--- src/rtl/adder_pkg.sv ---
// Shared definitions for the adder stage and its downstream result consumers.
package adder_pkg;

  localparam int unsigned OPERAND_W     = 8;
  localparam int unsigned SUM_W_DEFAULT = OPERAND_W + 1;

  localparam logic [0:0] ST_ACCUM = 1'b0;
  localparam logic [0:0] ST_HOLD  = 1'b1;

  typedef enum logic [0:0] {
    ACCUM = ST_ACCUM,
    HOLD  = ST_HOLD
  } state_t;

endpackage

--- src/rtl/adder_result_accumulator_if.sv ---
// Sample-in / batch-out handshake bundle for adder_result_accumulator.
interface adder_result_accumulator_if
  import adder_pkg::*;
#(
  parameter int unsigned SUM_W = SUM_W_DEFAULT,
  parameter int unsigned ACC_W = 16
);

  logic             inValid;
  logic             inReady;
  logic [SUM_W-1:0] sum;
  logic             clear;
  logic             outValid;
  logic             outReady;
  logic [ACC_W-1:0] total;
  logic [7:0]       count;
  logic [SUM_W-1:0] maxSum;
  logic             overflow;

  modport master (
    output inValid, sum, clear, outReady,
    input  inReady, outValid, total, count, maxSum, overflow
  );

  modport slave (
    input  inValid, sum, clear, outReady,
    output inReady, outValid, total, count, maxSum, overflow
  );

endinterface

--- src/rtl/adder_result_accumulator_sum_max_tracker.sv ---
// Registered running maximum of accepted samples; clr takes priority over en.
module sum_max_tracker #(
  parameter int unsigned W = 9
) (
  input  logic         clk,
  input  logic         rst_n,
  input  logic         clr,
  input  logic         en,
  input  logic [W-1:0] sample,
  output logic [W-1:0] max_q
);

  always_ff @(posedge clk or negedge rst_n) begin
    if (!rst_n) begin
      max_q <= '0;
    end else if (clr) begin
      max_q <= '0;
    end else if (en && (sample > max_q)) begin
      max_q <= sample;
    end
  end

endmodule

--- src/rtl/adder_result_accumulator.sv ---
// Batches adder sums into a wide total with count, max and sticky wrap flag.
module adder_result_accumulator
  import adder_pkg::*;
#(
  parameter int unsigned SUM_W    = SUM_W_DEFAULT,
  parameter int unsigned ACC_W    = 16,
  parameter int unsigned NSAMPLES = 5
) (
  input logic                        clk,
  input logic                        rst_n,
  adder_result_accumulator_if.slave  bus
);

  localparam logic [7:0] LAST_COUNT = 8'(NSAMPLES);

  state_t           state_q, state_d;
  logic [ACC_W-1:0] total_q;
  logic [7:0]       count_q;
  logic             overflow_q;
  logic [SUM_W-1:0] max_q;

  logic             accept;
  logic             restart;
  logic [ACC_W:0]   sum_ext;
  logic [ACC_W:0]   add_res;
  logic [7:0]       count_inc;

  // Ready is gated by rst_n so nothing is offered while the block is held in reset.
  assign bus.inReady = rst_n && (state_q == ACCUM);
  assign accept      = bus.inValid && bus.inReady;
  assign restart     = bus.clear || ((state_q == HOLD) && bus.outReady);

  assign sum_ext   = {{(ACC_W + 1 - SUM_W){1'b0}}, bus.sum};
  assign add_res   = {1'b0, total_q} + sum_ext;
  assign count_inc = count_q + 8'd1;

  always_comb begin
    state_d = state_q;
    if (restart) begin
      state_d = ACCUM;
    end else if (accept && (count_inc == LAST_COUNT)) begin
      state_d = HOLD;
    end
  end

  always_ff @(posedge clk or negedge rst_n) begin
    if (!rst_n) begin
      state_q    <= ACCUM;
      total_q    <= '0;
      count_q    <= '0;
      overflow_q <= 1'b0;
    end else begin
      state_q <= state_d;
      if (restart) begin
        total_q    <= '0;
        count_q    <= '0;
        overflow_q <= 1'b0;
      end else if (accept) begin
        total_q    <= add_res[ACC_W-1:0];
        count_q    <= count_inc;
        overflow_q <= overflow_q | add_res[ACC_W];
      end
    end
  end

  sum_max_tracker #(
    .W (SUM_W)
  ) u_max (
    .clk    (clk),
    .rst_n  (rst_n),
    .clr    (restart),
    .en     (accept),
    .sample (bus.sum),
    .max_q  (max_q)
  );

  assign bus.outValid = (state_q == HOLD);
  assign bus.total    = total_q;
  assign bus.count    = count_q;
  assign bus.maxSum   = max_q;
  assign bus.overflow = overflow_q;

endmodule
--- src/flat_wrapper.sv ---
// flat-port wrapper written by rule: the top's interface ports become plain ports
module adder_result_accumulator_flat import adder_pkg::*;
#(
  parameter int unsigned SUM_W    = SUM_W_DEFAULT,
  parameter int unsigned ACC_W    = 16,
  parameter int unsigned NSAMPLES = 5
)
  (clk, rst_n, bus_inValid, bus_sum, bus_clear, bus_outReady, bus_inReady, bus_outValid, bus_total, bus_count, bus_maxSum, bus_overflow);
  adder_result_accumulator_if #(.SUM_W(SUM_W), .ACC_W(ACC_W)) bus_i ();
  input logic clk;
  input logic rst_n;
  input wire logic [$bits(bus_i.inValid)-1:0] bus_inValid;
  input wire logic [$bits(bus_i.sum)-1:0] bus_sum;
  input wire logic [$bits(bus_i.clear)-1:0] bus_clear;
  input wire logic [$bits(bus_i.outReady)-1:0] bus_outReady;
  output wire logic [$bits(bus_i.inReady)-1:0] bus_inReady;
  output wire logic [$bits(bus_i.outValid)-1:0] bus_outValid;
  output wire logic [$bits(bus_i.total)-1:0] bus_total;
  output wire logic [$bits(bus_i.count)-1:0] bus_count;
  output wire logic [$bits(bus_i.maxSum)-1:0] bus_maxSum;
  output wire logic [$bits(bus_i.overflow)-1:0] bus_overflow;
  assign bus_i.inValid = bus_inValid;
  assign bus_i.sum = bus_sum;
  assign bus_i.clear = bus_clear;
  assign bus_i.outReady = bus_outReady;
  assign bus_inReady = bus_i.inReady;
  assign bus_outValid = bus_i.outValid;
  assign bus_total = bus_i.total;
  assign bus_count = bus_i.count;
  assign bus_maxSum = bus_i.maxSum;
  assign bus_overflow = bus_i.overflow;
  adder_result_accumulator #(.SUM_W(SUM_W), .ACC_W(ACC_W), .NSAMPLES(NSAMPLES)) u_core (.clk(clk), .rst_n(rst_n), .bus(bus_i));
endmodule
--- config.mk ---
export PLATFORM = ihp-sg13g2
export DESIGN_NAME = adder_result_accumulator_flat
export DESIGN_NICKNAME = d
export VERILOG_FILES = /design/src/rtl/adder_pkg.sv /design/src/rtl/adder_result_accumulator_if.sv /design/src/rtl/adder_result_accumulator_sum_max_tracker.sv /design/src/rtl/adder_result_accumulator.sv /design/src/flat_wrapper.sv
export SDC_FILE = /design/constraint.sdc
export NUM_CORES = 1
export LEC_CHECK = 0
export BUFFER_PORTS_ARGS = -buffer_cell sg13g2_buf_2
export CELL_PAD_IN_SITES_DETAIL_PLACEMENT = 1
export CELL_PAD_IN_SITES_GLOBAL_PLACEMENT = 1
export CORE_ASPECT_RATIO = 1.1
export CORE_MARGIN = 35
export CORE_UTILIZATION = 45
export DETAILED_ROUTE_END_ITERATION = 10
export GPL_TIMING_DRIVEN = 0
export PLACE_DENSITY_LB_ADDON = 0.15
export SLEW_MARGIN = 20
export SYNTH_ARGS = -nofsm -noshare
export SYNTH_HDL_FRONTEND = slang
export SYNTH_HIERARCHICAL = 1
export SYNTH_SLANG_ARGS = --single-unit
--- constraint.sdc ---
create_clock -name clk -period 2.2 [get_ports clk]
set_input_delay 0.22 -clock clk [delete_from_list [all_inputs] [get_ports clk]]
set_output_delay 0.22 -clock clk [all_outputs]
set_load 0.005 [all_outputs]
==> impl_metrics.json, run 1 <==
{
  "syn_nets": 286,
  "ys_types": 30,
  "dieArea_um2": 27100,
  "rr_startpoint": "u_core/bus.outValid",
  "reg2reg_slack_ns": 0.25,
  "fin_cells": 348,
  "syn_area_per_cell_um2": 14.8,
  "cts_tree": "built",
  "fmax_mhz": 512,
  "irDropWorstVdd_mv": 2.17,
  "drt-pass1-iter-count": 4,
  "die_h_um": 169,
  "grt_use_total_pct": 4.90,
  "dominantRegCellSynth": "dfrbpq_1",
  "critical_path_class": "register to register",
  "clock-sinks": 35,
  "dpl.cell_count": 335,
  "cts_buffers": 9,
  "nNetsFinal": 359,
  "tightest_slew_ns": 0.304,
  "yosys_warnings": 5,
  "crit_path_start_kind": "register",
  "synth_area_leaders": "dfrbpq_1, nor2_1, mux2_1",
  "finalPower_mw": 1.38,
  "area_growth_syn_to_layout_pct": 17.8,
  "insertion_delay_ns": 0.22,
  "routed-via-count": 2067,
  "timing.rr.end": "u_core/u_max/max_q[0]",
  "skew_ns": 0.00272,
  "clk_pin_slew_worst_paths_ns": 0.04,
  "rsz0062_at_grt": "no",
  "h-tree-depth": 3,
  "postRouteAntennaNets": 0,
  "pre_cts_ws_ns": -0.567,
  "tns_ns": 0,
  "hold_class": "input pin to async pin",
  "setup-violations-final": 0,
  "cts_root_buf": "buf_4",
  "relSlewSlack_pct": 87.9,
  "fin_ws_ns": 0.246,
  "cp_max_fo": 8,
  "crit_required_ns": 2.31,
  "grt_pass1_wl_um": 15100,
  "reg2reg_depth": 11,
  "synth-seq-cells": 35,
  "gp_congestion": 0.498,
  "core_area_um2": 8530,
  "dpl.hpwl_um": 7840,
  "clockBufferDepth": 2,
  "start_util_pct": 47.3,
  "drc_errors": 0,
  "crit_arrival_ns": 2.06,
  "syn_inst": 272,
  "powerDensity_nw_per_um2": 291,
  "final_max_slew_viol_count": 0,
  "max_cap_viol_count": 0,
  "grt_overflow": 0,
  "antenna_cells": 0,
  "drive_above_1_share_pct": 19.8,
  "first_global_vias": 2159,
  "vias_per_cell": 5.94,
  "io_pins": 50,
  "fin_util_pct": 55.7,
  "cts_setup_buffers": 0,
  "first_iter_violations": 100,
  "wl_per_cell_um": 27.8,
  "finalHoldViolations": 0,
  "n_tap_cell": 0,
  "drv_fanout": 0,
  "wl_um": 9660,
  "synth_area_um2": 4040,
  "io_buffers": 49,
  "rows": 25,
  "status": "finished clean",
  "grt_max_degree": 9,
  "period_share_pct": 88.8,
  "period_minus_slack_ns": 1.95,
  "synth_top_area_share_pct": 42.5,
  "antenna_found_initial": 0,
  "p_leak_nw": 223,
  "end_kind": "register",
  "ys_seq_area_share_pct": 42.5,
  "yosys.area.top_type": "dfrbpq_1",
  "fp.dieW_um": 160
}
==> worst max-delay path: stages (launching register included) <==
cell and delay, ns:
dfrbpq_1 0.22, a21oi_1 0.16, inv_1 0.09, buf_1 0.19, buf_1 0.14, buf_1 0.22, buf_1 0.14, buf_1 0.16
buf_1 0.14, buf_1 0.19, nor2b_1 0.07, mux2_1 0.12
==> cell families (layout without fill, tap and decap cells) <==
family / Yosys count / in the layout / synth area share (%)
flops: 35 / 35 / 42.5
buf+inv: 23 / 99 / 3.73
mux: 10 / 10 / 4.50
xor+xnor: 23 / 23 / 8.27
simple gates: 133 / 133 / 28.6
compound gates: 48 / 48 / 12.4
==> cells in the mapped netlist, drive strengths merged, types with 4 or more instances <==
cell type / n
or2: 4
o21ai: 16
nand2b: 8
a22oi: 5
nor3: 9
a21o: 8
dfrbpq: 35
mux2: 10
nand2: 19
xnor2: 12
nor2b: 13
buf: 7
nor2: 47
xor2: 11
nand3: 10
and2: 7
nand4: 5
a21oi: 16
inv: 16
==> worst max-delay path by stage <==
stage	from	to	slack, ns	depth (start not counted)
after CTS	rst_n	u_core/u_max/max_q[0]	0.06	15
final	u_core/bus.outValid	u_core/u_max/max_q[0]	0.25	11
after global routing	u_core/bus.outValid	u_core/u_max/max_q[0]	0.05	11
after global placement	rst_n	u_core/u_max/max_q[0]	-0.04	10
after detailed placement	rst_n	u_core/u_max/max_q[0]	-0.57	15
after floorplan	rst_n	u_core/u_max/max_q[3]	0.82	9
==> metrics by stage <==
stage | hold slack [ns] | instance area (µm²)
global placement | 0.275 | 4480
floorplan | 0.269 | 4040
finish | 0.242 | 4750
detailed placement | 0.292 | 4580
CTS | 0.253 | 4750
global route | 0.224 | 4750
==> sequential cells by signal, summed over array words and instances (netlist names) <==
signal               flops
u_core/bus.total        16
u_core/u_max/max_q       9
u_core/bus.count         8
u_core/bus.outValid      1
u_core/bus.overflow      1
==> where the power goes <==
part	switching, mW	internal [mW]	total (mW)
Sequential	0.0176	0.888	0.906
Combinational	0.0960	0.0746	0.171
Clock	0.152	0.157	0.309
Total	0.266	1.12	1.38
==> timing repair <==
item	4_1_cts	5_1_grt
setup endpoints to repair	19	10
hold buffers	0	0
endpoints found under the hold margin	0	0
resized for setup	5	1
==> layer usage <==
| metal | routed length (µm) | track usage (%) | vias up | part of all wire [%] |
|---|---|---|---|---|
| Metal1 | - | - | 1100 | - |
| Metal2 | 5460 | 12.5 | 938 | 56 |
| Metal4 | 117 | 0 | 0 | 1.2 |
| Metal3 | 4080 | 7.58 | 29 | 42 |
| Metal5 | 0 | 0 | - | 0 |
==> cell usage in the layout, fill, tap and decap left out, types with 5 or more instances in the layout <==
| master | n |
|---|---|
| nor2b_1 | 13 |
| buf_4 | 10 |
| xor2_1 | 11 |
| mux2_1 | 10 |
| xnor2_1 | 12 |
| nor3_1 | 7 |
| nand4_1 | 5 |
| a21oi_1 | 14 |
| nand3_1 | 10 |
| and2_1 | 7 |
| a22oi_1 | 5 |
| nand2_1 | 19 |
| inv_1 | 20 |
| nand2b_1 | 8 |
| buf_1 | 15 |
| buf_2 | 52 |
| o21ai_1 | 16 |
| nor2_1 | 47 |
| dfrbpq_1 | 35 |
| a21o_1 | 8 |
==> final cells by class <==
| class | instances | area (µm²) |
|---|---|---|
| repair buffers | 62 | 561 |
| multi-input cells | 214 | 2170 |
| clock inverters | 5 | 27.2 |
| inverters | 16 | 92.5 |
| flip-flops and latches | 35 | 1710 |
| plain buffers | 7 | 58.1 |
| fillers | 614 | 3770 |
| clock buffers | 9 | 131 |
No activity file was read; power rests on OpenSTA's default activity.
==> inputs of run 2 (changes only) <==
--- a/config.mk
+++ b/config.mk
@@ -10,10 +10,11 @@
 export CELL_PAD_IN_SITES_GLOBAL_PLACEMENT = 1
 export CORE_ASPECT_RATIO = 1.1
 export CORE_MARGIN = 35
-export CORE_UTILIZATION = 45
+export CORE_UTILIZATION = 47
 export DETAILED_ROUTE_END_ITERATION = 10
 export GPL_TIMING_DRIVEN = 0
 export PLACE_DENSITY_LB_ADDON = 0.15
+export RECOVER_POWER = 100
 export SLEW_MARGIN = 20
 export SYNTH_ARGS = -nofsm -noshare
 export SYNTH_HDL_FRONTEND = slang
==> run 2 against run 1 <==
  * Power increased by 0.80%
  * Critical path depth up 3
  * Clock skew up 0.0030 ns
  * Cell count rose by 0.29%
  * Register-to-register slack better by 0.02 ns
==> impl_metrics.json, run 2 (synthesis results as in run 1) <==
{
  "rsz0062_at_grt": "no",
  "relSlewSlack_pct": 85.9,
  "crit_required_ns": 2.31,
  "seqPwrFrac_pct": 64.9,
  "routed-via-count": 2147,
  "clkPwrFrac_pct": 23.2,
  "antenna_found_initial": 0,
  "cts_resized": 1,
  "cts_setup_buffers": 0,
  "drc_errors": 0,
  "antenna_cells": 0,
  "startpoint": "rst_n",
  "rows": 24,
  "hold_buffers": 0,
  "first_iter_violations": 125,
  "grt_max_degree": 9,
  "die_h_um": 167,
  "final_area_um2": 4680,
  "powerDensity_nw_per_um2": 298,
  "n_tap_cell": 0,
  "placed_area_um2": 4580,
  "drv_fanout": 0,
  "swShare_pct": 20.3,
  "critical_path_class": "input pin to register",
  "rr_startpoint": "u_core/bus.outValid",
  "p_int_mw": 1.11,
  "insertion_delay_ns": 0.23,
  "tightest_slew_ns": 0.354,
  "crit_arrival_ns": 2.11,
  "reg2reg_slack_ns": 0.27,
  "wirelength_metal2_um": 5530,
  "p_switching_uw": 283,
  "period_share_pct": 90.7,
  "cp_common_cell": "buf_1",
  "finalPower_mw": 1.40,
  "hold_start": "bus_clear",
  "cp_max_fo": 8,
  "grt_pass1_wl_um": 15300,
  "nFillCells": 587,
  "fin_util_pct": 58.7,
  "fmax_mhz": 501,
  "largest_reg_flops": 16,
  "fin_ws_ns": 0.205,
  "drive_above_1_share_pct": 8.88,
  "gp_congestion": 0.519,
  "p_leak_nw": 185,
  "core_area_um2": 7970,
  "cts_root_buf": "buf_4",
  "postRouteAntennaNets": 0,
  "finalHoldViolations": 0,
  "hold_class": "input pin to register",
  "routed-wl-metal4_um": 143,
  "clock-sinks": 35,
  "critPathSlowestCell": "mux2_1",
  "io_buffers": 49,
  "clockBufferDepth": 2,
  "dieArea_um2": 26500,
  "cts_tree": "built",
  "clk_pin_slew_worst_paths_ns": 0.04,
  "status": "finished clean",
  "cts_buffers": 9,
  "h-tree-depth": 3,
  "finalHoldWorstSlack_ns": 0.210,
  "skew_ns": 0.00571,
  "fp.dieW_um": 158,
  "irDropWorstVdd_mv": 2.74,
  "dpl.hpwl_um": 8050,
  "vias_per_cell": 6.15,
  "drt-pass1-iter-count": 4,
  "max_cap_viol_count": 0,
  "grt_use_total_pct": 5.14,
  "pwr-share-comb_pct": 12.0,
  "pre_cts_ws_ns": -0.246,
  "io_pins": 50,
  "wl_metal3_um": 4400,
  "start_util_pct": 50.6,
  "end_kind": "register",
  "worstPathCellList": "buf_2 -> buf_1 -> buf_2 -> nor2b_1 -> nand2_1 -> buf_1 -> buf_1 -> inv_1 -> buf_1 -> o21ai_1 -> a221oi_1 -> buf_4 -> buf_2 -> mux2_1",
  "wl_per_cell_um": 28.9,
  "grt_overflow": 0,
  "nNetsFinal": 360,
  "wl_um": 10100,
  "area_growth_syn_to_layout_pct": 15.9,
  "worst_path_largest_cell_delay_ns": 0.19,
  "crit_path_start_kind": "input pin",
  "setup-violations-final": 0,
  "first_global_vias": 2237,
  "final_cell_mix": "buf_1, nor2_1, dfrbpq_1, inv_1, nand2_1",
  "final_max_slew_viol_count": 0,
  "final_common_cell": "buf_1",
  "period_minus_slack_ns": 2.00
}
## run 2: layer usage
| metal | vias up | part of all wire (%) | global-route usage (%) |
|---|---|---|---|
| Metal5 | - | 0 | 0 |
| Metal4 | 0 | 1.4 | 0 |
| Metal1 | 1101 | - | - |
| Metal2 | 1008 | 55 | 12.8 |
| Metal3 | 38 | 44 | 8.17 |
## run 2: power by group through the flow
stage	sequential, mW	combinational [mW]	clock, mW
6_report	0.905	0.167	0.324
5_1_grt	0.907	0.185	0.362
4_1_cts	0.905	0.174	0.332
3_5_place_dp	0.916	0.172	0
3_3_place_gp	0.915	0.160	0
2_1_floorplan	0.913	0.0965	0
## run 2: worst max-delay path: cells and delay by family
family	cells	cell delay [ns]
multiplexers	1	0.19
AND/OR/NAND/NOR	2	0.24
AO/OA/AOI/OAI	2	0.17
buffers and inverters	9	1.28
## run 2: path summary, 6_finish.rpt
check,end,depth (start not counted)
worst max-delay path,u_core/u_max/max_q[0],14
worst min-delay path,u_core/bus.total[9],4
worst max register to register,u_core/u_max/max_q[8],11
worst min register to register,u_core/bus.overflow,2
max in group asynchronous,u_core/bus.count[2],3
min in group asynchronous,u_core/bus.total[15],2
## run 2: final cells by class
class,instances,area [µm²],share of cell area [%]
flip-flops and latches,35,1710,36.7
clock inverters,5,27.2,0.582
plain buffers,7,58.1,1.24
clock buffers,9,131,2.79
inverters,16,92.5,1.98
repair buffers,63,484,10.4
multi-input cells,214,2170,46.4
## run 2: stage by stage
step | cells | TNS, ns
detailed placement | 335 | -2.35
global route | 349 | 0
finish | 349 | 0
CTS | 349 | 0
floorplan | 272 | 0
global placement | 321 | -0.492
==> inputs of run 3 (changes only) <==
--- a/config.mk
+++ b/config.mk
@@ -5,12 +5,13 @@
 export SDC_FILE = /design/constraint.sdc
 export NUM_CORES = 1
 export LEC_CHECK = 0
+export ABC_AREA = 1
 export BUFFER_PORTS_ARGS = -buffer_cell sg13g2_buf_2
 export CELL_PAD_IN_SITES_DETAIL_PLACEMENT = 1
 export CELL_PAD_IN_SITES_GLOBAL_PLACEMENT = 1
 export CORE_ASPECT_RATIO = 1.1
 export CORE_MARGIN = 35
-export CORE_UTILIZATION = 47
+export CORE_UTILIZATION = 45
 export DETAILED_ROUTE_END_ITERATION = 10
 export GPL_TIMING_DRIVEN = 0
 export PLACE_DENSITY_LB_ADDON = 0.15
==> run 3 against run 2 <==
  * Worst hold slack worse by 0.0062 ns
  * Global-route usage down 0.41 points
  * Clock-buffer cell count unchanged
  * Clock skew down 0.0023 ns
  * Sequential cell count unchanged
  * Die area down 2.9%
  * Synthesized cell count down 5.5%
  * Sequential share of layout area up 3.2 points
  * Clock power down 3%
  * Register-to-register slack better by 0.18 ns
  * Synthesized area down 9.1%
  * Power down 0.32%
  * Critical path type unchanged
==> impl_metrics.json, run 3 <==
{
  "irDropWorstVdd_mv": 2.60,
  "grt_use_total_pct": 4.73,
  "dieArea_um2": 25700,
  "ys_seq_area_share_pct": 46.7,
  "wirelength_metal2_um": 5120,
  "p_switching_uw": 271,
  "dpl.hpwl_um": 7350,
  "period_minus_slack_ns": 2.05,
  "synth_commonest_cells": "nand2_1, dfrbpq_1, inv_1, nor2_1, nand2_2",
  "setup-violations-final": 0,
  "syn_nets": 271,
  "fin_cells": 334,
  "rr_startpoint": "u_core/bus.total[0]",
  "rows": 24,
  "timing.rr.end": "u_core/bus.total[15]",
  "antenna_found_initial": 0,
  "crit_required_ns": 2.31,
  "whs_path_depth": 3,
  "nNetsFinal": 345,
  "grt_use_metal2_pct": 12.7,
  "final_cell_mix": "buf_1, nand2_1, dfrbpq_1, inv_1, nor2_1",
  "final_max_slew_viol_count": 0,
  "postRouteAntennaNets": 0,
  "routed-wl-metal4_um": 63,
  "synth_area_um2": 3670,
  "reg2reg_slack_ns": 0.45,
  "finalHoldViolations": 0,
  "end_kind": "register",
  "nFillCells": 604,
  "wl_per_cell_um": 26.6,
  "insertion_delay_ns": 0.23,
  "io_pins": 50,
  "pwr-share-comb_pct": 11.4,
  "status": "finished clean",
  "fp.dieW_um": 156,
  "first_iter_violations": 133,
  "synth_top_area_share_pct": 46.7,
  "h-tree-depth": 3,
  "metal3_usage_pct": 6.86,
  "die_h_um": 165,
  "hold_start": "bus_sum[5]",
  "routed-via-count": 1866,
  "ys_types": 29,
  "clk_pin_slew_worst_paths_ns": 0.04,
  "hold_class": "input pin to register",
  "grt_max_degree": 9,
  "clockBufferDepth": 2,
  "clkPwrFrac_pct": 22.6,
  "yosys.area.top_type": "dfrbpq_1",
  "dpl.cell_count": 320,
  "relSlewSlack_pct": 87.5,
  "cts_root_buf": "buf_4",
  "crit_path_start_kind": "input pin",
  "drc_errors": 0,
  "crit_arrival_ns": 2.17,
  "synth-seq-cells": 35,
  "antenna_cells": 0,
  "fin_util_pct": 55.2,
  "worstPathCellList": "buf_2 -> buf_1 -> buf_2 -> buf_2 -> nor2b_1 -> nand2_1 -> inv_1 -> nor2b_1 -> buf_8 -> buf_1 -> nand2_2 -> buf_1 -> nand3_1 -> nand2_1",
  "busiest_layer": "Metal2",
  "wl_metal3_um": 3690,
  "drt-pass1-iter-count": 4,
  "io_buffers": 49,
  "wl_um": 8870,
  "syn_area_per_cell_um2": 14.3,
  "dominantRegCellSynth": "dfrbpq_1",
  "max_cap_viol_count": 0,
  "grt_use_metal4_pct": 0,
  "fin_ws_ns": 0.145,
  "cp_max_fo": 8,
  "start_util_pct": 47.1,
  "synth_area_leaders": "dfrbpq_1, nand2_1, nand2_2",
  "reg2reg_depth": 17,
  "cts_buffers": 9,
  "powerDensity_nw_per_um2": 324,
  "first_global_vias": 1952,
  "largest_reg_flops": 16,
  "period_share_pct": 93.4,
  "gp_congestion": 0.519,
  "critPathSlowestCell": "buf_2",
  "grt_pass1_wl_um": 13300,
  "critical_path_class": "input pin to register",
  "pre_cts_ws_ns": -0.281,
  "holdPathEnd": "u_core/u_max/max_q[5]",
  "clock-sinks": 35,
  "synth_most_common_cell": "nand2_1",
  "seqPwrFrac_pct": 66.0,
  "fmax_mhz": 487,
  "cts_tree": "built",
  "area_growth_syn_to_layout_pct": 17.2,
  "drive_above_1_share_pct": 16.5,
  "skew_ns": 0.00343,
  "hold_buffers": 0,
  "rsz0062_at_grt": "no",
  "p_int_mw": 1.12,
  "syn_inst": 257,
  "worst_path_largest_cell_delay_ns": 0.21,
  "vias_per_cell": 5.59,
  "core_area_um2": 7790,
  "drv_fanout": 0,
  "n_tap_cell": 0,
  "p_leak_nw": 196,
  "tightest_slew_ns": 0.314,
  "swShare_pct": 19.5,
  "yosys_warnings": 5,
  "grt_overflow": 0
}
## run 3: per-layer routing
| metal | vias up | share of wire [%] |
|---|---|---|
| Metal2 | 837 | 58 |
| Metal4 | 0 | 0.71 |
| Metal1 | 1016 | - |
| Metal3 | 13 | 42 |
| Metal5 | - | 0 |
## run 3: power by group through the flow
| stage | registers, mW | clock network (mW) | logic, mW |
|---|---|---|---|
| floorplan | 0.928 | 0 | 0.0899 |
| global placement | 0.928 | 0 | 0.159 |
| detailed placement | 0.929 | 0 | 0.169 |
| CTS | 0.918 | 0.324 | 0.171 |
| global route | 0.921 | 0.347 | 0.181 |
| finish | 0.918 | 0.314 | 0.159 |
## run 3: cells by family (layout without fill, tap and decap cells)
group           Yosys count  after routing  synth area share (%)
compound gates           33             33                  8.70
xor+xnor                 11             11                  4.35
buf+inv                  35            112                  6.13
flops                    35             35                  46.7
simple gates            143            143                  34.1
## run 3: worst max path at each step
stage / to / from / depth (start not counted)
3_3_place_gp: u_core/bus.total[1] / rst_n / 7
6_report: u_core/u_max/max_q[6] / rst_n / 14
4_1_cts: u_core/u_max/max_q[6] / rst_n / 14
5_1_grt: u_core/u_max/max_q[6] / rst_n / 14
3_5_place_dp: u_core/u_max/max_q[6] / rst_n / 14
2_1_floorplan: u_core/bus.total[15] / bus_sum[0] / 18
## run 3: critical path, delay by kind of cell
kind | cells | cell delay, ns
buffers and inverters | 8 | 1.22
AND/OR/NAND/NOR | 6 | 0.73
## run 3: area by class of cell
type	instances	area, µm²	area share, %
multi-input combinational	187	1720	40.0
buffer	3	39.9	0.928
sequential	35	1710	39.9
inverter	32	185	4.30
timing repair buffer	63	484	11.3
clock inverter	5	27.2	0.633
clock buffer	9	131	3.04
## run 3: timing repair
| item | 4_1_cts | 5_1_grt |
|---|---|---|
| setup endpoints to repair | 8 | 8 |
| resized for setup | 1 | 1 |
| setup buffers | 0 | 0 |
## run 3: stage by stage
stage	hold slack (ns)	power, mW	setup TNS [ns]	instance area (µm²)
after floorplan	0.282	1.02	0	3670
after global placement	0.283	1.09	0	4110
after detailed placement	0.296	1.10	-2.34	4210
after CTS	0.198	1.41	0	4370
after global routing	0.196	1.45	0	4300
final	0.204	1.39	0	4300
